--- src/rtl/seg7_pkg.sv ---
// seg7_pkg: shared segment pattern constants, stability default and reader state encoding
package seg7_pkg;
    localparam int STABLE_CNT_DEF = 4;
    localparam logic [6:0] SEG_0 = 7'b1111110;
    localparam logic [6:0] SEG_1 = 7'b0110000;
    localparam logic [6:0] SEG_2 = 7'b1101101;
    localparam logic [6:0] SEG_3 = 7'b1111001;
    localparam logic [6:0] SEG_4 = 7'b0110011;
    localparam logic [6:0] SEG_5 = 7'b1011011;
    localparam logic [6:0] SEG_6 = 7'b1011111;
    localparam logic [6:0] SEG_7 = 7'b1110000;
    localparam logic [6:0] SEG_8 = 7'b1111111;
    localparam logic [6:0] SEG_9 = 7'b1111011;
    localparam logic [6:0] SEG_BLANK = 7'b0000000;
    typedef enum logic {ST_COLLECT = 1'b0, ST_HOLD = 1'b1} state_t;
endpackage

--- src/rtl/seg_7_reader_if.sv ---
// seg_7_reader_if: display bus (seg, an, out_ready in; out_bcd, out_err, out_valid, overrun out)
interface seg_7_reader_if;
    logic [6:0] seg;
    logic [3:0] an;
    logic out_ready;
    logic [15:0] out_bcd;
    logic [3:0] out_err;
    logic out_valid;
    logic overrun;
    modport master(output seg, an, out_ready, input out_bcd, out_err, out_valid, overrun);
    modport slave(input seg, an, out_ready, output out_bcd, out_err, out_valid, overrun);
endinterface

--- src/rtl/seg_7_decoder.sv ---
// seg_7_decoder: seg[6:0] -> dec = {err, digit[3:0]}; blank gives F/no err, unknown gives F/err
module seg_7_decoder
    import seg7_pkg::*;
(
    input  logic [6:0] seg,
    output logic [4:0] dec
);
    always_comb begin
        dec = 5'h1F;
        case (seg)
            SEG_0: dec = 5'h00;
            SEG_1: dec = 5'h01;
            SEG_2: dec = 5'h02;
            SEG_3: dec = 5'h03;
            SEG_4: dec = 5'h04;
            SEG_5: dec = 5'h05;
            SEG_6: dec = 5'h06;
            SEG_7: dec = 5'h07;
            SEG_8: dec = 5'h08;
            SEG_9: dec = 5'h09;
            SEG_BLANK: dec = 5'h0F;
            default: dec = 5'h1F;
        endcase
    end
endmodule

--- src/rtl/seg_7_reader.sv ---
// seg_7_reader: captures stable multiplexed 7-seg digits into a 4-slot frame; ports clk, rst, bus (slave)
module seg_7_reader
    import seg7_pkg::*;
#(
    parameter int STABLE_CNT = STABLE_CNT_DEF
) (
    input logic clk,
    input logic rst,
    seg_7_reader_if.slave bus
);
    localparam logic [0:0] COLLECT = 1'(ST_COLLECT);
    localparam logic [0:0] HOLD = 1'(ST_HOLD);
    localparam logic [3:0] SAT = 4'(STABLE_CNT);
    logic [3:0] prev_an, cnt, cnt_nxt, mask, mask_nxt, err;
    logic [6:0] prev_seg;
    logic [3:0] digit [4];
    logic [4:0] dec;
    logic [1:0] idx;
    logic one_hot, cap, full;
    logic [0:0] state;
    seg_7_decoder u_dec (.seg(bus.seg), .dec(dec));
    always_comb begin
        idx = 2'd0;
        for (int k = 0; k < 4; k++) if (bus.an[k]) idx = 2'(k);
        one_hot = bus.an != 4'd0 && (bus.an & (bus.an - 4'd1)) == 4'd0;
        cnt_nxt = !one_hot ? 4'd0 : ({bus.an, bus.seg} != {prev_an, prev_seg}) ? 4'd1 : (cnt == SAT) ? cnt : cnt + 4'd1;
        cap = cnt_nxt == SAT && cnt != SAT;
        full = mask == 4'hF;
        mask_nxt = (full ? 4'd0 : mask) | ({3'd0, cap} << idx);
    end
    always_ff @(posedge clk) begin
        if (rst) begin
            prev_an <= 4'd0;
            prev_seg <= 7'd0;
            cnt <= 4'd0;
            mask <= 4'd0;
            err <= 4'd0;
            state <= COLLECT;
            bus.out_bcd <= 16'hFFFF;
            bus.out_err <= 4'd0;
            bus.overrun <= 1'b0;
            for (int k = 0; k < 4; k++) digit[k] <= 4'hF;
        end else begin
            prev_an <= bus.an;
            prev_seg <= bus.seg;
            cnt <= cnt_nxt;
            mask <= mask_nxt;
            if (cap) begin
                digit[idx] <= dec[3:0];
                err[idx] <= dec[4];
            end
            if (full && (state == COLLECT || bus.out_ready)) begin
                bus.out_bcd <= {digit[3], digit[2], digit[1], digit[0]};
                bus.out_err <= err;
            end
            if (full && state == HOLD && !bus.out_ready) bus.overrun <= 1'b1;
            if (full) state <= HOLD;
            else if (bus.out_ready) state <= COLLECT;
        end
    end
    assign bus.out_valid = state == HOLD;
endmodule

--- src/flat_wrapper.sv ---
// flat-port wrapper written by rule: the top's interface ports become plain ports
module seg_7_reader_flat import seg7_pkg::*;
#(
    parameter int STABLE_CNT = STABLE_CNT_DEF
)
  (clk, rst, bus_seg, bus_an, bus_out_ready, bus_out_bcd, bus_out_err, bus_out_valid, bus_overrun);
  seg_7_reader_if bus_i ();
  input logic clk;
  input logic rst;
  input wire logic [$bits(bus_i.seg)-1:0] bus_seg;
  input wire logic [$bits(bus_i.an)-1:0] bus_an;
  input wire logic [$bits(bus_i.out_ready)-1:0] bus_out_ready;
  output wire logic [$bits(bus_i.out_bcd)-1:0] bus_out_bcd;
  output wire logic [$bits(bus_i.out_err)-1:0] bus_out_err;
  output wire logic [$bits(bus_i.out_valid)-1:0] bus_out_valid;
  output wire logic [$bits(bus_i.overrun)-1:0] bus_overrun;
  assign bus_i.seg = bus_seg;
  assign bus_i.an = bus_an;
  assign bus_i.out_ready = bus_out_ready;
  assign bus_out_bcd = bus_i.out_bcd;
  assign bus_out_err = bus_i.out_err;
  assign bus_out_valid = bus_i.out_valid;
  assign bus_overrun = bus_i.overrun;
  seg_7_reader #(.STABLE_CNT(STABLE_CNT)) u_core (.clk(clk), .rst(rst), .bus(bus_i));
endmodule
--- config.mk ---
export PLATFORM = ihp-sg13g2
export DESIGN_NAME = seg_7_reader_flat
export DESIGN_NICKNAME = d
export VERILOG_FILES = /design/src/rtl/seg7_pkg.sv /design/src/rtl/seg_7_reader_if.sv /design/src/rtl/seg_7_decoder.sv /design/src/rtl/seg_7_reader.sv /design/src/flat_wrapper.sv
export SDC_FILE = /design/constraint.sdc
export NUM_CORES = 1
export LEC_CHECK = 0
export BUFFER_PORTS_ARGS = -buffer_cell sg13g2_buf_2
export CORE_UTILIZATION = 45
export DETAILED_ROUTE_END_ITERATION = 7
export PLACE_DENSITY = 0.7
export SKIP_LAST_GASP = 1
export SLEW_MARGIN = 10
export SYNTH_ARGS = -nofsm -noshare
export SYNTH_HDL_FRONTEND = slang
export SYNTH_SLANG_ARGS = --single-unit
--- constraint.sdc ---
create_clock -name clk -period 1.6 [get_ports clk]
set_input_delay 0.16 -clock clk [delete_from_list [all_inputs] [get_ports clk]]
set_output_delay 0.16 -clock clk [all_outputs]
set_load 0.01 [all_outputs]
; Word-level counts from Yosys, hierarchy flattened
; Memory sizes are Yosys's and may differ from the RTL's. A register that Yosys moved wholly into a read port is not among the register bits.
; Index checks and enable logic that the tools add are counted.
[word_totals]
register_bits = 29
latch_bits = 0
ram_bits = 16
mem_bits_ro = 0
inputBits = 14
out_inout_bits = 22
elab_cells = 66
mem_count = 1
[mem_list]
columns = name, words, width, rd, rd_clocked_by_memory_dff, wr, line
row1 = u_core.digit, 4, 4, 4, 4, 4, seg_7_reader.sv:16  ; logic [3:0] digit [4];
[classes]
n_addsub = 2
multipliers = 0
div_mod_pow = 0
order_cmp = 2
n_eq_ne = 15
shifts = 1
muxes = 21
n_bitwise = 3
reduce_logical = 13
[ops]
columns = op, count
row1 = $eq 7x7->1 const B, 8
row2 = $pmux 5 s11, 1
row3 = $mux 4, 5
row4 = $eq 7x6->1 const B, 2
row5 = $ne 11x11->1, 1
row6 = $mux 1, 10
row7 = $eq 4x3->1 const B, 2
row8 = $logic_not 7->1, 1
row9 = $logic_and 1x1->1, 6
row10 = $mux 2, 3
row11 = $add 4x1->4 const B, 1
row12 = $and 4x4->4, 1
row13 = $bwmux 4, 1
row14 = $eq 4x4->1 const B, 1
row15 = $logic_not 4->1, 1
row16 = $ne 4x3->1 const B, 1
row17 = $or 4x4->4, 1
row18 = $reduce_bool 4->1, 1
row19 = $reduce_or 4->1, 1
row20 = $shl 1x2->4, 1
row21 = $sub 4x1->4 const B, 1
row22 = $lt 2x3->1 const B, 1
row23 = $demux 1 s2, 1
row24 = $ge 2x1->1 const B, 1
row25 = 4 further kinds, 4

; Longest topological paths before layout
; Gate-level depths: netlist of run 1.
[logic_depth]
depth_word = 12
mapped_depth = 6
depth_no_buf = 5

; By module
; Synthesis of run 1 repeated with hierarchy kept, for this count alone.
[hier_totals]
cells_unflattened = 313
hier_area_um2 = 5370.5
[modules_own_cells]
columns = module, n_inst, cells_per_inst, area_per_inst_um2, seq_area_each_um2
row1 = seg_7_reader, 1, 271, 4931.5, 2988.3
row2 = seg_7_decoder, 1, 42, 439.0, 0.0

; Worst setup path before layout of run 1
; Ideal clock, no wire load.
[synth_path]
path_type = input -> register
start = input port bus_seg[0]
end = memory u_core.digit[3][0]
setup_time_ps = 119
t_arrival_ps = 1189
required_ps = 1481
path_slack_ps = 291
path_stages = 6
n_path_buf = 1
path_cell_list = buf_8 > xnor2_1 > nand4_1 > nor4_2 > mux2_1 > or2_1
[synth_lines]
columns = item, line
row1 = "start, declared", flat_wrapper.sv:10  ; input wire logic [$bits(bus_i.seg)-1:0] bus_seg;
row2 = "end, declared", seg_7_reader.sv:16

==> run summary, run 1 <==
Initial core utilization = 46.0%
Final setup fails = 0
GRT Metal4 Usage = 0%
CTS sink count = 61
Max-fanout violation count = 1
Metal3 WL = 3680 um
GRT Overall Usage = 5.96%
Cts hold-fix bufs = 1
Reg-to-Reg Start = u_core.prev_seg[1]
Cell row count = 29
Pre-CTS setup slack = 0.176 ns
Antenna diodes = 0
Post-synth top area share = 53.4%
Failing checks = max-fanout violations
Gate Count Post-Synth = 299
Final core occ = 56.2%
Layer with the highest usage = Metal2
Total Nets Final = 440
Fin crit share = 92.5%
Slew headroom = 80.2%
Leak Pwr = 367 nW
Die Span Y = 146 um
Crit end category = register
Drt pass-1 iters = 4
Setup bufs post-CTS = 0
First-pass GRT wire length = 14200 um
Port bufs = 35
PwrDens = 483 nW/um^2
H-Tree Depth = 4
Drt wl/cell = 20.8 um
Synth area leader = dfrbpq_1
Slew Limit Fails = 0
RD Place Congestion = 0.470
Vias in the first global route = 2360
Routing usage on Metal3 = 9.00%
Critical Path Max Stage Delay = 0.36 ns
Metal4 routed WL = 125 um
Minimum clock period = 1.48 ns
Kind of critical path = in -> reg
Detail Route Antenna Nets = 0
DP Area = 6390 sq um
Worst-path cell chain = dlygate4sd3_1 -> buf_2 -> buf_1 -> nor4_1 -> a221oi_1 -> a221oi_1 -> a21oi_1
Worst path most repeated cell = a221oi_1
Metal2 Wirelength = 5100 um
R2R depth = 5
CP bufs+invs = 3
Hold path start = bus_seg[3]
Clock slew at reported path FFs = 0.03 ns
Fin Setup TNS = 0 ns
Post-DR vias/cell = 5.25
Worst vdd ir = 0.0102 V
Top_reg_cell synth = dfrbpq_1
Final Hold Vio Count = 0
Worst hold slack = 0.0283 ns
CTS resizes = 0
Max cap viols = 0
Sequential fraction of the synthesis area = 53.4%
Share of post-route cells with drive strength above 1 = 14.5%
Design Area, Final = 6830 sq um
FF-to-FF setup slack = 0.26 ns
Worst-margin pin slew = 0.497 ns
Arr. time, crit path = 1.67 ns
Cell family with most CP delay = compound AO/OA/AOI/OAI gates
Post-synth cell types = 33
Run status = finished, violations left
GR Layer Usage Metal2 = 15.7%
Clock Skew = 0.00663 ns
Crit Path Max Fanout = 7
Hold endpoint = u_core.prev_seg[3]
Mapped Area = 5590 sq um
Via count = 2241
Largest net degree at the start of global routing = 17
Die width = 146 um
Startpoint Class = input port
RSZ-0062 raised after global routing = false
Iteration-0 DRC Markers = 99
WP data required = 1.79 ns
CTS max path bufs = 2
Synth Warn # = 1
Root Buffer = buf_4
Worst setup margin = 0.120 ns
DP Wirelength = 6800 um
Synth-to-Final Area Change = 22.1%
Max frequency = 676 MHz
Total power = 3.30 mW
Syn Area/Cell = 18.7 sq um
Reg2reg end = u_core.digit[0][0]
Main area contributors after synthesis = dfrbpq_1 53%, mux2_1 8.8%, or2_1 4.9%
Boundary Pins = 36
FILL cells = 677
Tapcell Cnt = 0
Placed cells = 405
Remaining DRCs = 0
Hold Crit Class = in -> reg
GRT overflow = 0
Clock buffer count from CTS = 17
Slowest-stage cell, CP = dlygate4sd3_1
CTS tree = done
Core area = 12200 sq um
Total Die Area = 21500 sq um
Routed WL = 8900 um
Clock latency on the worst-skew pair = 0.33 ns
Hold path depth = 2
Layout Cells excl Fill = 427
Synth Register Bits = 61
Initial antenna violation count = 0
synth_stat cells (7+ instances only):
library cell  count
o21ai_1          13
or2_1            30
mux2_1           27
nand2_1          13
buf_1            14
dfrbpq_1         61
and2_1            9
a21oi_1          20
nor2b_1          20
nor2_1           16
xnor2_1          13
nand3_1           7
flip-flops by register name, summed over array words and instances (netlist names), 4 cells and up:
register	cells
u_core.digit	16
bus_out_bcd	12
u_core.prev_seg	7
u_core.bus.out_bcd	4
u_core.bus.out_err	4
u_core.cnt	4
u_core.err	4
u_core.mask	4
u_core.prev_an	4
placed cells by master, fill, tap and decap left out, types with 6 or more instances in the layout:
| cell type | n |
|---|---|
| dfrbpq_1 | 61 |
| tiehi | 61 |
| buf_2 | 36 |
| or2_1 | 30 |
| mux2_1 | 27 |
| buf_1 | 26 |
| nor2b_1 | 20 |
| a21oi_1 | 20 |
| buf_8 | 17 |
| nor2_1 | 16 |
| nand2_1 | 13 |
| o21ai_1 | 13 |
| xnor2_1 | 13 |
| and2_1 | 9 |
| inv_1 | 8 |
| nand3_1 | 7 |
| nor3_1 | 6 |
| a21o_1 | 6 |
per-layer routing:
layer	part of all wire [%]	up-vias
Metal1	-	1268
Metal2	57	944
Metal3	41	29
Metal4	1.4	0
Metal5	0	-
report_power, final:
group | switching (mW) | internal (mW)
sequential | 0.00395 | 1.96
clock | 0.438 | 0.757
combinational | 0.0832 | 0.0536
total | 0.525 | 2.77
cell type report:
class                           count  area, sq um  area share [%]
Sequential cell                    61         2990            43.8
Clock buffer                       17          392            5.74
Multi-Input combinational cell    215         2390            35.0
Inverter                            5         27.2           0.399
Timing Repair Buffer               65          572            8.37
Tie cell                           61          443            6.48
Clock inverter                      3         16.3           0.239
cell families after synthesis:
group                     count (synthesis)  synth area share [%]
and+or+nand+nor                         125                  20.9
DFF                                      61                  53.4
AOI/OAI and AO/OA                        45                  8.14
muxes                                    30                  9.83
buffers and inverters                    22                  3.70
xor gates and xnor gates                 15                  3.89
other                                     1                 0.130
how the worst max path moves through the flow:
stage / start / to / slack [ns] / cells after the start
final: bus_seg[1] / u_core.digit[0][1] / 0.12 / 7
after global routing: bus_seg[1] / u_core.digit[2][1] / 0.02 / 7
after CTS: bus_seg[1] / u_core.digit[0][1] / 0.16 / 7
after detailed placement: bus_an[3] / u_core.digit[0][0] / 0.18 / 6
after global placement: bus_seg[5] / u_core.digit[0][1] / 0.20 / 6
after floorplan: bus_seg[0] / u_core.digit[3][0] / 0.29 / 6
(Power assumes the default switching activity.)
==> run 2, diff against run 1 <==
Settings changed: PLACE_DENSITY 0.7 to 0.71, SYNTH_HIERARCHICAL set to 1.
==> run summary, run 2 <==
Vias in the first global route = 2581
Arr. time, crit path = 1.63 ns
Crit. Startpoint = bus_seg[5]
CTS resizes = 0
Run status = finished, violations left
Design Area, Final = 6650 sq um
Root Buffer = buf_4
Post-DR vias/cell = 5.53
Share of post-route cells with drive strength above 1 = 13.3%
Worst path most repeated cell = buf_2
Setup bufs post-CTS = 0
Max cap viols = 0
Reg2reg end = u_core/digit[3][1]
Drt pass-1 iters = 4
First-pass GRT wire length = 15500 um
Critical Path Max Stage Delay = 0.36 ns
Clock slew at reported path FFs = 0.03 ns
CTS tree = done
WP data required = 1.80 ns
Initial antenna violation count = 0
Worst vdd ir = 0.00272 V
Port bufs = 35
Clock buffer count from CTS = 17
CTS sink count = 61
Synth Warn # = 5
Post-synth top area share = 55.6%
Routed WL = 9160 um
Slew headroom = 86.5%
FILL cells = 649
Antenna diodes = 0
Metal2 Wirelength = 4910 um
Synth area leader = dfrbpq_1
Total Nets Final = 456
Mapped Area = 5370 sq um
FF-to-FF setup slack = 0.25 ns
Most frequent cells in the layout = 61 x dfrbpq_1, 61 x tiehi, 39 x buf_2
Slowest-stage cell, CP = dlygate4sd3_1
Layout Cells excl Fill = 443
GRT Overall Usage = 6.45%
Clock Skew = 0.00524 ns
Crit path to = u_core/digit[3][1]
Post-synth top cells = 61 x dfrbpq_1, 32 x o21ai_1, 31 x nand2_1
Cell row count = 28
Main area contributors after synthesis = dfrbpq_1 56%, o21ai_1 5.4%, nand2_1 4.2%
Sequential fraction of the synthesis area = 55.6%
Leak Pwr = 333 nW
RD Place Congestion = 0.488
Post-synth cell types = 29
Synth-to-Final Area Change = 23.9%
Drt wl/cell = 20.7 um
Hold Crit Class = in -> reg
PwrDens = 492 nW/um^2
Fin crit share = 89.8%
Boundary Pins = 36
DP Area = 6200 sq um
Final setup fails = 0
Slew Limit Fails = 0
Reg-to-Reg Start = u_core/prev_seg[5]
Syn Area/Cell = 17.2 sq um
Total Die Area = 20800 sq um
DP Wirelength = 7080 um
Tapcell Cnt = 0
Metal4 routed WL = 221 um
Startpoint Class = input port
Final Hold Vio Count = 0
Core area = 11500 sq um
Leading cell type by number of instances after synthesis = dfrbpq_1
Pre-CTS setup slack = 0.156 ns
H-Tree Depth = 4
Kind of critical path = in -> reg
Detail Route Antenna Nets = 0
Max-fanout violation count = 1
Die width = 144 um
Fin Setup TNS = 0 ns
Top_reg_cell synth = dfrbpq_1
Worst setup margin = 0.163 ns
Synth Register Bits = 61
R2R depth = 6
Top routing layer in use = Metal4
Iteration-0 DRC Markers = 176
GRT overflow = 0
Biggest regs = u_core/bus.out_bcd: 16 flops, u_core/digit: 16 flops, u_core/prev_seg: 7 flops
Worst-margin pin slew = 0.338 ns
Clock latency on the worst-skew pair = 0.33 ns
Largest net degree at the start of global routing = 17
CTS max path bufs = 2
Placed cells = 420
Final core occ = 57.7%
Gate Count Post-Synth = 313
Worst-path cell chain = dlygate4sd3_1 -> buf_2 -> xnor2_1 -> nand4_1 -> nor4_1 -> buf_2 -> nor3_1 -> a21oi_1
Via count = 2448
RSZ-0062 raised after global routing = false
Metal3 WL = 4030 um
Die Span Y = 144 um
Initial core utilization = 46.6%
Max frequency = 696 MHz
Crit end category = register
Failing checks = max-fanout violations
Crit Path Max Fanout = 8
Minimum clock period = 1.44 ns
Remaining DRCs = 0
[run 2: cell types whose count changed after synthesis, sizes merged, moves of 4 or more]
cell / change
a21o: -4
a21oi: +4
and2: -7
mux2: -23
nand2: +18
nand3: +14
nand3b: -4
nor2: +4
nor3: +10
o21ai: +19
or2: -22
[run 2: worst min path at each step]
| stage | from | to | cells past startpoint |
|---|---|---|---|
| floorplan | bus_an[0] | u_core/prev_an[0] | 1 |
| global placement | u_core/bus.overrun | u_core/bus.overrun | 2 |
| detailed placement | u_core/err[2] | u_core/bus.out_err[2] | 2 |
| CTS | bus_seg[2] | u_core/prev_seg[2] | 2 |
| global route | bus_seg[2] | u_core/prev_seg[2] | 2 |
| finish | bus_seg[2] | u_core/prev_seg[2] | 2 |
[run 2: report_power, final]
group          internal (mW)  total [mW]  switching [mW]
Clock                  0.756        1.17           0.415
Combinational         0.0528       0.135          0.0817
Sequential              1.96        1.97         0.00424
[run 2: cell families after synthesis]
family	after synthesis	share of synthesized area, %
compound gates	62	10.8
xor+xnor	15	4.05
buf+inv	26	4.02
flops	61	55.6
mux	7	2.40
other cells	1	0.135
simple gates	141	22.9
[run 2: per-layer routing]
layer   track usage [%]  up-vias
Metal1                -     1325
Metal2             16.2     1072
Metal3             10.3       51
Metal4                0        0
Metal5                0        -
[run 2: metrics by stage]
step	hold slack [ns]	power (mW)
3_5_place_dp	0.282	2.11
3_3_place_gp	0.274	2.11
2_1_floorplan	0.250	2.07
4_1_cts	0.00830	3.30
6_report	0.0231	3.27
5_1_grt	0.0115	3.39
[run 2: layout make-up]
class | instances | area (sq um) | share of cell area [%]
Timing Repair Buffer | 70 | 622 | 9.35
Sequential cell | 61 | 2990 | 44.9
Clock inverter | 3 | 16.3 | 0.245
Tie cell | 61 | 443 | 6.65
Inverter | 6 | 32.7 | 0.491
Multi-Input combinational cell | 225 | 2160 | 32.5
Clock buffer | 17 | 392 | 5.89
[run 2: worst max-delay path: cells and delay by family]
family                 cells  cell delay [ns]
AO/OA/AOI/OAI              1             0.07
XOR/XNOR                   1             0.08
buffers and inverters      3             0.66
AND/OR/NAND/NOR            3             0.66
[run 2: timing repair]
item / 4_1_cts / 5_1_grt
setup endpoints to repair: 0 / 0
hold buffers: 3 / 0
endpoints found under the hold margin: 3 / 0
